--- src/rtl/uart_pkg.sv ---
// Shared UART definitions: receiver state encoding and the default frame
// settings that the transmitter and receiver agree on.
package uart_pkg;

    typedef enum logic [2:0] {
        IDLE,
        START,
        DATA,
        PARITY,
        STOP,
        BRK
    } rx_state_t;

    localparam int UART_DIV_DEFAULT = 16;
    localparam int UART_DATA_BITS   = 8;

endpackage

--- src/rtl/uart_sync2.sv ---
// Generic two-flop synchroniser for an asynchronous single-bit input.
// RST_VAL selects the value both flops take on reset, so an idle-high line
// does not look like an active edge as reset is released.
module uart_sync2 #(
    parameter logic RST_VAL = 1'b1
) (
    input  logic clk,
    input  logic rst,
    input  logic i_d,
    output logic o_q
);

    logic r_meta;
    logic r_sync;

    // Two-stage shift toward the clk domain.
    always_ff @(posedge clk) begin
        if (rst) begin
            r_meta <= RST_VAL;
            r_sync <= RST_VAL;
        end else begin
            r_meta <= i_d;
            r_sync <= r_meta;
        end
    end

    assign o_q = r_sync;

endmodule

--- src/rtl/uart_rx.sv ---
// UART receiver: synchronises rx, finds the start bit, samples each bit at
// mid-period, assembles LSB-first data and presents it on a valid/ready
// output register. Framing errors and overruns are single-cycle pulses.
// Optional even-parity checking is built when UART_RX_PARITY_EN is defined.
module uart_rx
    import uart_pkg::*;
#(
    parameter int DIV       = UART_DIV_DEFAULT,
    parameter int DATA_BITS = UART_DATA_BITS
) (
    input  logic                 clk,
    input  logic                 rst,
    input  logic                 rx,
    output logic [DATA_BITS-1:0] rx_data,
    output logic                 rx_valid,
    input  logic                 rx_ready,
    output logic                 frame_err,
    output logic                 overrun,
    output logic                 busy
`ifdef UART_RX_PARITY_EN
    ,
    output logic                 parity_err
`endif
);

    localparam int DIV_W = $clog2(DIV);
    localparam int CNT_W = $clog2(DATA_BITS + 1);
    localparam logic [DIV_W-1:0] HALF_LAST = DIV_W'(DIV / 2 - 1);
    localparam logic [DIV_W-1:0] BIT_LAST  = DIV_W'(DIV - 1);
    localparam logic [CNT_W-1:0] LAST_BIT  = CNT_W'(DATA_BITS - 1);

    logic                 w_rx_s;
    rx_state_t            r_state;
    rx_state_t            w_state_next;
    logic [DIV_W-1:0]     r_div;
    logic [CNT_W-1:0]     r_bit_cnt;
    logic [DATA_BITS-1:0] r_shift;
    logic                 r_rx_valid;
    logic [DATA_BITS-1:0] r_rx_data;
    logic                 r_frame_err;
    logic                 r_overrun;

    logic w_half;
    logic w_full;
    logic w_div_clear;
    logic w_shift_en;
    logic w_offer;
    logic w_stop_bad;
`ifdef UART_RX_PARITY_EN
    logic w_par_chk;
    logic r_parity_err;
`endif

    uart_sync2 #(.RST_VAL(1'b1)) u_sync (
        .clk (clk),
        .rst (rst),
        .i_d (rx),
        .o_q (w_rx_s)
    );

    assign w_half = (r_div == HALF_LAST);
    assign w_full = (r_div == BIT_LAST);

    // State register.
    always_ff @(posedge clk) begin
        if (rst) begin
            r_state <= IDLE;
        end else begin
            r_state <= w_state_next;
        end
    end

    // Next-state and per-cycle control strobes.
    always_comb begin
        w_state_next = r_state;
        w_div_clear  = 1'b0;
        w_shift_en   = 1'b0;
        w_offer      = 1'b0;
        w_stop_bad   = 1'b0;
`ifdef UART_RX_PARITY_EN
        w_par_chk    = 1'b0;
`endif
        case (r_state)
            IDLE: begin
                w_div_clear = 1'b1;
                if (!w_rx_s) begin
                    w_state_next = START;
                end
            end
            START: begin
                if (w_half) begin
                    w_div_clear  = 1'b1;
                    // A high mid-bit sample means the low was only a glitch.
                    w_state_next = w_rx_s ? IDLE : DATA;
                end
            end
            DATA: begin
                if (w_full) begin
                    w_div_clear = 1'b1;
                    w_shift_en  = 1'b1;
                    if (r_bit_cnt == LAST_BIT) begin
`ifdef UART_RX_PARITY_EN
                        w_state_next = PARITY;
`else
                        w_state_next = STOP;
`endif
                    end
                end
            end
            PARITY: begin
                if (w_full) begin
                    w_div_clear  = 1'b1;
`ifdef UART_RX_PARITY_EN
                    w_par_chk    = 1'b1;
`endif
                    w_state_next = STOP;
                end
            end
            STOP: begin
                if (w_full) begin
                    w_div_clear = 1'b1;
                    if (w_rx_s) begin
                        w_offer      = 1'b1;
                        w_state_next = IDLE;
                    end else begin
                        w_stop_bad   = 1'b1;
                        w_state_next = BRK;
                    end
                end
            end
            BRK: begin
                // Hold here until the line returns high so a long break
                // produces a single framing error.
                w_div_clear = 1'b1;
                if (w_rx_s) begin
                    w_state_next = IDLE;
                end
            end
            default: begin
                w_div_clear  = 1'b1;
                w_state_next = IDLE;
            end
        endcase
    end

    // Divider, bit counter and shift register; counters reload on every
    // state change so they never need to wrap.
    always_ff @(posedge clk) begin
        if (rst) begin
            r_div     <= '0;
            r_bit_cnt <= '0;
            r_shift   <= '0;
        end else begin
            r_div <= w_div_clear ? '0 : r_div + DIV_W'(1);
            if (w_state_next != r_state) begin
                r_bit_cnt <= '0;
            end else if (w_shift_en) begin
                r_bit_cnt <= r_bit_cnt + CNT_W'(1);
            end
            if (w_shift_en) begin
                r_shift <= {w_rx_s, r_shift[DATA_BITS-1:1]};
            end
        end
    end

    // Output register with valid/ready handshake and error pulses.
    always_ff @(posedge clk) begin
        if (rst) begin
            r_rx_data   <= '0;
            r_rx_valid  <= 1'b0;
            r_frame_err <= 1'b0;
            r_overrun   <= 1'b0;
        end else begin
            r_frame_err <= w_stop_bad;
            r_overrun   <= 1'b0;
            if (w_offer) begin
                if (!r_rx_valid || rx_ready) begin
                    r_rx_data  <= r_shift;
                    r_rx_valid <= 1'b1;
                end else begin
                    r_overrun <= 1'b1;
                end
            end else if (rx_ready) begin
                r_rx_valid <= 1'b0;
            end
        end
    end

`ifdef UART_RX_PARITY_EN
    // Even parity: data bits XOR parity bit must be zero.
    always_ff @(posedge clk) begin
        if (rst) begin
            r_parity_err <= 1'b0;
        end else begin
            r_parity_err <= w_par_chk & ((^r_shift) ^ w_rx_s);
        end
    end

    assign parity_err = r_parity_err;
`endif

    assign rx_data   = r_rx_data;
    assign rx_valid  = r_rx_valid;
    assign frame_err = r_frame_err;
    assign overrun   = r_overrun;
    assign busy      = (r_state != IDLE);

endmodule

--- config.mk ---
export PLATFORM = asap7
export DESIGN_NAME = uart_rx
export DESIGN_NICKNAME = d
export VERILOG_FILES = /design/src/rtl/uart_pkg.sv /design/src/rtl/uart_sync2.sv /design/src/rtl/uart_rx.sv
export SDC_FILE = /design/constraint.sdc
export NUM_CORES = 1
export LEC_CHECK = 0
export BUFFER_PORTS_ARGS = -buffer_cell BUFx3_ASAP7_75t_R
export CELL_PAD_IN_SITES_DETAIL_PLACEMENT = 0
export CELL_PAD_IN_SITES_GLOBAL_PLACEMENT = 1
export CORE_MARGIN = 1.2
export CORE_UTILIZATION = 50
export CORNER = TC
export DETAILED_ROUTE_END_ITERATION = 7
export GPL_ROUTABILITY_DRIVEN = 0
export PLACE_DENSITY_LB_ADDON = 0.1
export SLEW_MARGIN = 15
export SYNTH_ARGS = -nofsm -noshare
export SYNTH_HDL_FRONTEND = slang
export SYNTH_HIERARCHICAL = 1
export SYNTH_MINIMUM_KEEP_SIZE = 0
export SYNTH_SLANG_ARGS = --single-unit
--- constraint.sdc ---
# times in ps, capacitances in fF
create_clock -name clk -period 498 [get_ports clk]
set_input_delay 99.6 -clock clk [delete_from_list [all_inputs] [get_ports clk]]
set_output_delay 99.6 -clock clk [all_outputs]
set_load 0.5 [all_outputs]
======== After elaboration in Yosys (flattened, before gate mapping) ========
Cells that the tools add are included.
storage, ports and cells
  register bits ........................... 32
  latch bits .............................. 0
  RAM bits ................................ 0
  bits in read-only memories .............. 0
  input port bits ......................... 4
  output and inout bits ................... 12
  logic and storage cells ................. 59
  memories ................................ 0
cells by class
  add/sub/neg operators ................... 2
  $mul .................................... 0
  divide/modulo/power cells ............... 0
  $lt $le $gt $ge ......................... 0
  equal/unequal tests ..................... 10
  shift-type cells ........................ 0
  muxes and demuxes ....................... 22
  bitwise operators ....................... 3
  reductions and logical operators ........ 12
operator list
  operator             count
  $mux 3               8
  $pmux 3 s6           1
  $mux 1               11
  $add 4x1->4 const B  2
  $eq 4x3->1 const B   2
  $eq 3x2->1 const B   2
  $eq 3x3->1 const B   2
  $reduce_or 2->1      3
  $reduce_or 3->1      2
  $eq 4x4->1 const B   1
  $reduce_and 2->1     2
  $eq 3x1->1 const B   1
  $logic_not 3->1      1
  $ne 3x3->1           1
  $not 1->1            3
  $reduce_bool 3->1    1
  $mux 2               1
  $ne 2x1->1 const B   1
  $pmux 1 s2           1
  $reduce_bool 2->1    1
  $logic_not 1->1      1
  $logic_or 1x1->1     1

======== Longest topological paths before layout ========
Gate-level depths: netlist of run 1.
  depth after elaboration ................. 6
  mapped depth ............................ 7
  depth with buffers taken out ............ 6

======== Cells and area by module ========
Netlist of run 1, hierarchy kept.
modules (own cells, without submodules)
  module      instances  cells an instance  area an instance (um^2)  sequential area each (um^2)
  uart_rx     1          160                20.325                   8.748
  uart_sync2  1          6                  1.006                    0.583

======== Least setup slack after synthesis of run 1 ========
No wires, ideal clock.
  path type ............................... register to register
  start point ............................. register r_div[0]
  end point ............................... register r_bit_cnt[3]
  setup time .............................. 20.6 ps
  arrival time ............................ 264.7 ps
  required time ........................... 477.4 ps
  slack ................................... 212.7 ps
  stages on the path, launching flop included .. 7
  path buffers ............................ 1
  clock period less this slack ............ 285.3 ps
  cells stage by stage .................... DFFHQNx1 -> OR4x1 -> BUFx2 -> OR5x1 -> OR2x2 -> XNOR2x1 -> AND4x1
on the way
  word-level cells in the longest chain between the ends .. 5
  elaborated cells on any way between the ends .. 11
  classes of those cells .................. eq/ne: 3; mux: 7; reduce/logical: 1
ends and longest elaborated chain
  item                                      line                          source
  start, declared                           uart_rx.sv:35                 logic [DIV_W-1:0] r_div;
  start signal, assigned                    uart_rx.sv:154                r_div <= w_div_clear ? '0 : r_div + DIV_W'(1);
  $eq 4x4->1 or $eq 4x3->1 (tied branches)  uart_rx.sv:62, uart_rx.sv:61
  $mux 3 (on tied branches)                 n/a
  $pmux 3 s6                                uart_rx.sv:83                 case (r_state)
  $ne 3x3->1                                uart_rx.sv:155                if (w_state_next != r_state) begin
  $reduce_or 2->1 (no source line)          n/a
  end signal, assigned                      uart_rx.sv:158                r_bit_cnt <= r_bit_cnt + CNT_W'(1);
  end, declared                             uart_rx.sv:36                 logic [CNT_W-1:0] r_bit_cnt;
Parallel ways exist; a longest one is shown, timed or not.
A chain may end at the register's enable or synchronous reset.

======== Worst setup path in the final report of run 1 ========
  start point ............................. register r_div[0]
  end point ............................... register r_rx_data[1] (netlist: rx_data[1])
on the way
  word-level cells in the longest chain between the ends .. 4
ends and longest elaborated chain
  item                               line            source
  $eq 4x4->1                         uart_rx.sv:62   assign w_full = (r_div == BIT_LAST);
  $mux 1                             uart_rx.sv:120  if (w_full) begin
  $mux 1                             uart_rx.sv:83
  $reduce_and 2->1 (no source line)  n/a
  end signal, assigned               uart_rx.sv:178  r_rx_data <= r_shift;
  end, declared                      uart_rx.sv:39   logic [DATA_BITS-1:0] r_rx_data;
No other way between the ends.

==> results of run 1 <==
per-layer routing:
layer / wire length [um] / vias up
M7: 0 / -
M6: 0 / 0
M5: 7 / 0
M4: 26 / 12
M3: 149 / 43
M2: 130 / 711
M1: - / 583
kinds of logic (layout without fill, tap and decap cells):
logic type,count (synthesis),in the layout,share of synthesized area [%]
AO/OA/AOI/OAI,33,33,17.8
AND/OR/NAND/NOR,56,56,24.7
XOR/XNOR,6,6,4.58
flip-flops,32,32,43.7
buffers and inverters,39,55,9.23
area by class of cell:
| type | count | share of cell area, % |
|---|---|---|
| tap | 46 | 5.48 |
| sequential | 32 | 38.1 |
| clock buffer | 8 | 4.05 |
| timing repair buffer | 16 | 5.72 |
| multi-input combinational | 95 | 41.0 |
| inverter | 31 | 5.60 |
where the power goes:
| part | internal (W) | leakage, nW | switching [W] |
|---|---|---|---|
| logic | 0.00000263 | 16.0 | 0.00000268 |
| registers | 0.0000759 | 7.01 | 0.000000749 |
| clock network | 0.0000357 | 1.26 | 0.0000262 |
metrics by stage:
step | hold slack, ps | cell area, sq um | utilization [%] | instances | total power (W)
3_5_place_dp | 50.4 | 23.5 | 58.3 | 220 | 0.0000853
4_1_cts | 49.2 | 24.5 | 60.8 | 228 | 0.000145
2_1_floorplan | 49.4 | 21.3 | - | 166 | 0.0000839
5_1_grt | 49.9 | 24.5 | 60.8 | 228 | 0.000147
6_report | 48.7 | 24.5 | 60.8 | 228 | 0.000144
3_3_place_gp | 50.0 | 23.5 | 58.3 | 220 | 0.0000853
registers in the layout (all words and copies together), names as in the netlist:
signal	cells
r_state	3
r_bit_cnt	4
rx_valid	1
r_shift	8
u_sync/r_meta	1
rx_data	8
frame_err	1
u_sync/o_q	1
r_div	4
overrun	1
worst max-delay path by stage:
stage | start | to | slack [ps] | cells past startpoint
global placement | r_div[0] | r_bit_cnt[1] | 169 | 6
global route | r_div[0] | rx_data[2] | 150 | 4
CTS | r_div[0] | rx_data[2] | 165 | 4
finish | r_div[0] | rx_data[1] | 161 | 4
detailed placement | r_div[0] | rx_data[2] | 166 | 4
floorplan | r_div[0] | r_bit_cnt[3] | 213 | 6
cells in the mapped netlist (all sizes together):
cell    count  area share (%)
OR4         5             2.4
OR5         2             1.1
AND4        4             1.9
OAI21       1            0.55
XOR2        3             2.3
OR2         4             2.1
BUF         8             2.8
AO21        3             1.2
AND3        6             2.5
AO221       1            0.68
OA22        2             1.4
OA211      18             9.8
NOR2        2            0.82
INV        31             6.4
OA21        4             1.9
AO32        1            0.55
DFFHQN     32              44
AND5        1            0.55
NAND2      24              10
OR3         5             2.1
XNOR2       3             2.3
AOI21       3             1.6
AND2        3             1.2
worst reg2reg max path: cells and delay by family, from the launching register on:
kind	cells	stage delay, ps
flops	1	71
compound gates	2	120
simple gates	2	133
==> impl_summary.log, run 1 <==
INFO  metric finalSetupViolCount = 0
INFO  metric slew-limit-headroom = 58.4%
INFO  metric core-area = 40.2 sq um
INFO  metric hold_path_end = u_sync/o_q
INFO  metric routed_via_density = 5.92
INFO  metric y_dimension_of_the_die = 8.93 um
INFO  metric hpwl = 227 um
INFO  metric synth.avg_cell_area = 0.129 sq um
INFO  metric crit_required = 536 ps
INFO  metric tritoncts_clock_tree = done
INFO  metric clk_root_buffer_cell = BUFx2_ASAP7_75t_R
INFO  metric postCtsSetupBuffers = 0
INFO  metric clk_pin_slew = 32 ps
INFO  metric yosysSeqAreaShare = 43.7%
INFO  metric grt_use_total = 5.35%
INFO  metric path_buf_inv = 0
INFO  metric cts_repair_resize_count = 0
INFO  metric synth.cell_area = 21.3 sq um
INFO  metric preCtsSetupSlack = 166 ps
INFO  metric timing.setup.critical_path_class = flip-flop to flip-flop
INFO  metric max_stage_delay = 75 ps
INFO  metric finalWirelength = 314 um
INFO  metric antenna_cells = 0
INFO  metric skew = 4.24 ps
INFO  metric cts-htree-levels = 2
INFO  metric avgRoutedWirePerCell = 1.38 um
INFO  metric timing.reg2reg.setup_slack = 161 ps
INFO  metric cts.path.max_buffers = 2
INFO  metric filler_cell_count = 219
INFO  metric first_pass_grt_wire_length = 560 um
INFO  metric cp_cell_sequence = OR4x1 -> OR4x1 -> AOI21x1 -> OA211x2
INFO  metric drv.max_cap_violation_count = 0
INFO  metric worst-r2r-cell-count = 4
INFO  metric dr_total_vias = 1,349
INFO  metric hold_path.class = flip-flop to flip-flop
INFO  metric final-hold-violation-count = 0
INFO  metric global_route.overflow_total = 0
INFO  metric rows = 23
INFO  metric transition_time_of_the_tightest_slew_check_pin = 133 ps
INFO  metric largest_vdd_supply_drop = 2.30 mV
INFO  metric leakagePower = 24.3 nW
INFO  metric multiInputGateArea = 10.0 sq um
INFO  metric detailedRoute.firstIterationViolations = 44
INFO  metric dieWidth = 8.93 um
INFO  metric clock_latency = 51 ps
INFO  metric crit_slowest_cell = OR4x1_ASAP7_75t_R
INFO  metric placement.io_buffers = 15
INFO  metric final_min_period_over_clock_period = 67.6%
INFO  metric drc = 0
INFO  metric number_of_nets_still_failing_antenna_checks_after_routing = 0
INFO  metric arrival = 375 ps
INFO  metric cts_hold_buf = 0
INFO  metric critical-path-top-delay-family = simple AND/OR/NAND/NOR gates
INFO  metric setup_total_negative_slack = 0 ps
INFO  metric final-seq-area = 9.33 sq um
INFO  metric drive_gt1_share = 34.1%
INFO  metric grt_util_m3 = 10.1%
INFO  metric most_frequent_cells_in_the_layout = 32 x DFFHQNx1_ASAP7_75t_R, 30 x INVx1_ASAP7_75t_R, 23 x NAND2x1_ASAP7_75t_R
INFO  metric global_route.usage.m4 = 2.66%
INFO  metric mostFrequentLayoutCell = DFFHQNx1_ASAP7_75t_R
INFO  metric worst_setup_path_start_kind = flip-flop
INFO  metric fp.dieArea = 79.8 sq um
INFO  metric area_delta_synth_final = 14.7%
INFO  metric grt.busiest_layer = M2
INFO  metric finalMaxSlewViolations = 0
INFO  metric timing.final.ws_setup = 161 ps
INFO  metric critical-path-top-cell-by-count = OR4x1_ASAP7_75t_R
INFO  metric ys_types = 28
INFO  metric yosys_warnings = 33
INFO  metric achievable-frequency = 2.97 GHz
INFO  metric syn_inst = 166
INFO  metric nets_in_the_synthesized_netlist = 170
INFO  metric critical_path.max_fanout = 16
INFO  metric router_iterations_before_antenna_repair = 2
INFO  metric postSynthRegisterBits = 32
INFO  metric cts_buffers = 5
INFO  metric io_pins = 16
INFO  metric period_needed = 337 ps
INFO  metric worst_setup_path_end_kind = flip-flop
INFO  metric grt_setup_unrepaired = no
INFO  metric numClockSinks = 32
INFO  metric global_route.usage.m2 = 11.9%
INFO  metric hold_path_cell_cnt = 1
INFO  metric initial_utilization = 53.0%
INFO  metric grt_max_degree = 20
INFO  metric outcome = complete, no violations
INFO  metric p_per_area = 5880 nW/um^2
INFO  metric worstHoldStart = u_sync/r_meta
INFO  metric crit-reg2reg-launch = r_div[0]
INFO  metric grt_pass1_vias = 1,309
INFO  metric final_nets = 185
INFO  metric regToRegEndpoint = rx_data[1]
No activity file was read; power rests on OpenSTA's default activity.
==> inputs of run 2 (changes only) <==
--- a/config.mk
+++ b/config.mk
@@ -9,7 +9,7 @@
 export CELL_PAD_IN_SITES_DETAIL_PLACEMENT = 0
 export CELL_PAD_IN_SITES_GLOBAL_PLACEMENT = 1
 export CORE_MARGIN = 1.2
-export CORE_UTILIZATION = 50
+export CORE_UTILIZATION = 46
 export CORNER = TC
 export DETAILED_ROUTE_END_ITERATION = 7
 export GPL_ROUTABILITY_DRIVEN = 0
==> constraint.sdc (replaced) <==
# times in ps, capacitances in fF
create_clock -name clk -period 330 [get_ports clk]
set_input_delay 66 -clock clk [delete_from_list [all_inputs] [get_ports clk]]
set_output_delay 66 -clock clk [all_outputs]
set_load 0.5 [all_outputs]
==> impl_summary.log, run 2 (synthesis results as in run 1) <==
INFO  metric io_pins = 16 (unchanged)
INFO  metric drt-m2-wl = 144 um (+11%)
INFO  metric crit_required = 378 ps (-158 ps)
INFO  metric grt_max_degree = 20 (unchanged)
INFO  metric worst_setup_path_start_kind = flip-flop
INFO  metric slew-limit-headroom = 66.6% (+8.3 points)
INFO  metric fp.dieArea = 84.8 sq um (+6.3%)
INFO  metric placement.io_buffers = 15 (unchanged)
INFO  metric dr_total_vias = 1,417 (+5.0%)
INFO  metric critical_path.max_fanout = 16 (unchanged)
INFO  metric initial_utilization = 48.8% (-4.2 points)
INFO  metric cts_buffers = 5 (unchanged)
INFO  metric drc = 0 (unchanged)
INFO  metric pwr-share-clk = 36.7% (-6.3 points)
INFO  metric hold_path.class = primary input to flip-flop
INFO  metric drv.max_cap_violation_count = 0 (unchanged)
INFO  metric worst_setup_path_end_kind = flip-flop
INFO  metric grt.busiest_layer = M2
INFO  metric routed_wire_length_on_m3 = 144 um (-3.4%)
INFO  metric transition_time_of_the_tightest_slew_check_pin = 107 ps (-26.5 ps)
INFO  metric p_per_area = 7960 nW/um^2 (+35%)
INFO  metric final_nets = 189 (+2.2%)
INFO  metric outcome = complete, no violations
INFO  metric achievable-frequency = 3.38 GHz (+14%)
INFO  metric leakagePower = 24.6 nW (+1.3%)
INFO  metric grt_pass1_vias = 1,325 (+1.2%)
INFO  metric grt_util_m3 = 8.81% (-1.3 points)
INFO  metric timing.final.ws_setup = 33.9 ps (-127 ps)
INFO  metric setup_total_negative_slack = 0 ps (unchanged)
INFO  metric finalWirelength = 328 um (+4.5%)
INFO  metric core-area = 43.7 sq um (+8.7%)
INFO  metric preCtsSetupSlack = 38.1 ps (-128 ps)
INFO  metric clk_root_buffer_cell = BUFx2_ASAP7_75t_R
INFO  metric numClockSinks = 32 (unchanged)
INFO  metric routed_via_density = 6.06 (+2.3%)
INFO  metric global_route.usage.m2 = 11.5% (-0.44 points)
INFO  metric timing.reg2reg.setup_slack = 34 ps (-127 ps)
INFO  metric dieWidth = 9.21 um (+3.1%)
INFO  metric arrival = 344 ps (-31 ps)
INFO  metric sw_frac_of_total = 22.9% (+2.3 points)
INFO  metric seq_power_share = 58.9% (+5.6 points)
INFO  metric cts-htree-levels = 2 (unchanged)
INFO  metric postCtsSetupBuffers = 0 (unchanged)
INFO  metric cts_hold_buf = 0 (unchanged)
INFO  metric largest_vdd_supply_drop = 1.53 mV (-34%)
INFO  metric cts_repair_resize_count = 0 (unchanged)
INFO  metric finalSetupViolCount = 0 (unchanged)
INFO  metric combinationalPowerShare = 4.4% (+0.7 points)
INFO  metric most_frequent_cells_in_the_layout = 32 x DFFHQNx1_ASAP7_75t_R, 30 x INVx1_ASAP7_75t_R, 23 x NAND2x1_ASAP7_75t_R
INFO  metric number_of_nets_still_failing_antenna_checks_after_routing = 0 (unchanged)
INFO  metric hpwl = 243 um (+6.8%)
INFO  metric final_min_period_over_clock_period = 89.7% (+22 points)
INFO  metric power.net_switching = 0.0000448 W (+51%)
INFO  metric tritoncts_clock_tree = done
INFO  metric final-hold-violation-count = 0 (unchanged)
INFO  metric m4_wire_length = 28 um (+7.7%)
INFO  metric timing.setup.critical_path_class = flip-flop to flip-flop
INFO  metric antenna_cells = 0 (unchanged)
INFO  metric global_route.usage.m4 = 2.17% (-0.49 points)
INFO  metric rows = 24 (+4.3%)
INFO  metric drive_gt1_share = 35.5% (+1.4 points)
INFO  metric clock_latency = 51 ps (about the same)
INFO  metric period_needed = 296 ps (-40.6 ps)
INFO  metric cts.path.max_buffers = 2 (unchanged)
INFO  metric finalMaxSlewViolations = 0 (unchanged)
INFO  metric hold_slack = 28.5 ps (-20.2 ps)
INFO  metric router_iterations_before_antenna_repair = 2 (unchanged)
INFO  metric mostFrequentLayoutCell = DFFHQNx1_ASAP7_75t_R
INFO  metric grt_use_total = 5.06% (-0.29 points)
INFO  metric y_dimension_of_the_die = 9.21 um (+3.1%)
INFO  metric clk_pin_slew = 31 ps (about the same)
INFO  metric avgRoutedWirePerCell = 1.40 um (+1.8%)
INFO  metric area_delta_synth_final = 15.3%
INFO  metric dp.cells = 226 (+2.7%)
INFO  metric grt_setup_unrepaired = no
INFO  metric power.internal = 0.000151 W (+32%)
INFO  metric post-route-util = 56.2% (-4.6 points)
INFO  metric detailedRoute.firstIterationViolations = 11 (-75%)
INFO  metric skew = 4.66 ps (+0.418 ps)
INFO  metric first_pass_grt_wire_length = 560 um (unchanged)
INFO  metric final_cells = 234 (+2.6%)
INFO  metric global_route.overflow_total = 0 (unchanged)
[run 2: changes by cell type in the layout (fill, tap and decap cells not counted)]
cell                before  now
BUFx4f_ASAP7_75t_R       1    0
BUFx24_ASAP7_75t_R       1    0
BUFx3_ASAP7_75t_R       16   20
BUFx10_ASAP7_75t_R       0    1
INVx3_ASAP7_75t_R        0    1
[run 2: final cells by class]
type,count,area (sq um)
multi-input combinational,95,10.0
tap,48,1.40
timing repair buffer,20,1.75
fill,250,19.1
inverter,31,1.37
sequential,32,9.33
clock inverter,1,0.0729
clock buffer,7,0.642
[run 2: per-layer routing]
metal	up-vias	share of wire, %
M7	-	0
M6	0	0
M5	0	3.0
M4	13	8.5
M3	51	44
M2	764	44
M1	589	-
[run 2: metrics by stage]
step	power, W	cell area (sq um)
floorplan	0.000127	21.3
global placement	0.000129	23.9
detailed placement	0.000129	23.9
CTS	0.000196	24.6
global route	0.000201	24.6
finish	0.000196	24.6
[run 2: worst paths after layout]
| check | startpoint | end | depth (start not counted) |
|---|---|---|---|
| min | rst | r_state[1] | 2 |
| max | r_div[0] | rx_data[0] | 6 |
| min reg2reg | u_sync/r_meta | u_sync/o_q | 1 |
| max reg2reg | r_div[0] | rx_data[0] | 6 |
[run 2: power groups by stage]
stage,clock [W],sequential (W),combinational [W]
2_1_floorplan,0,0.000120,0.00000650
3_3_place_gp,0,0.000120,0.00000855
3_5_place_dp,0,0.000120,0.00000865
4_1_cts,0.0000724,0.000115,0.00000867
5_1_grt,0.0000764,0.000115,0.00000912
6_report,0.0000717,0.000115,0.00000860
[run 2: critical path, cell delays in order, from the launching register on]
cell,delay [ps]
DFFHQNx1_ASAP7_75t_R,71
OR4x1_ASAP7_75t_R,65
OR4x1_ASAP7_75t_R,53
AOI21x1_ASAP7_75t_R,17
BUFx3_ASAP7_75t_R,36
NAND2x1_ASAP7_75t_R,12
OA211x2_ASAP7_75t_R,36
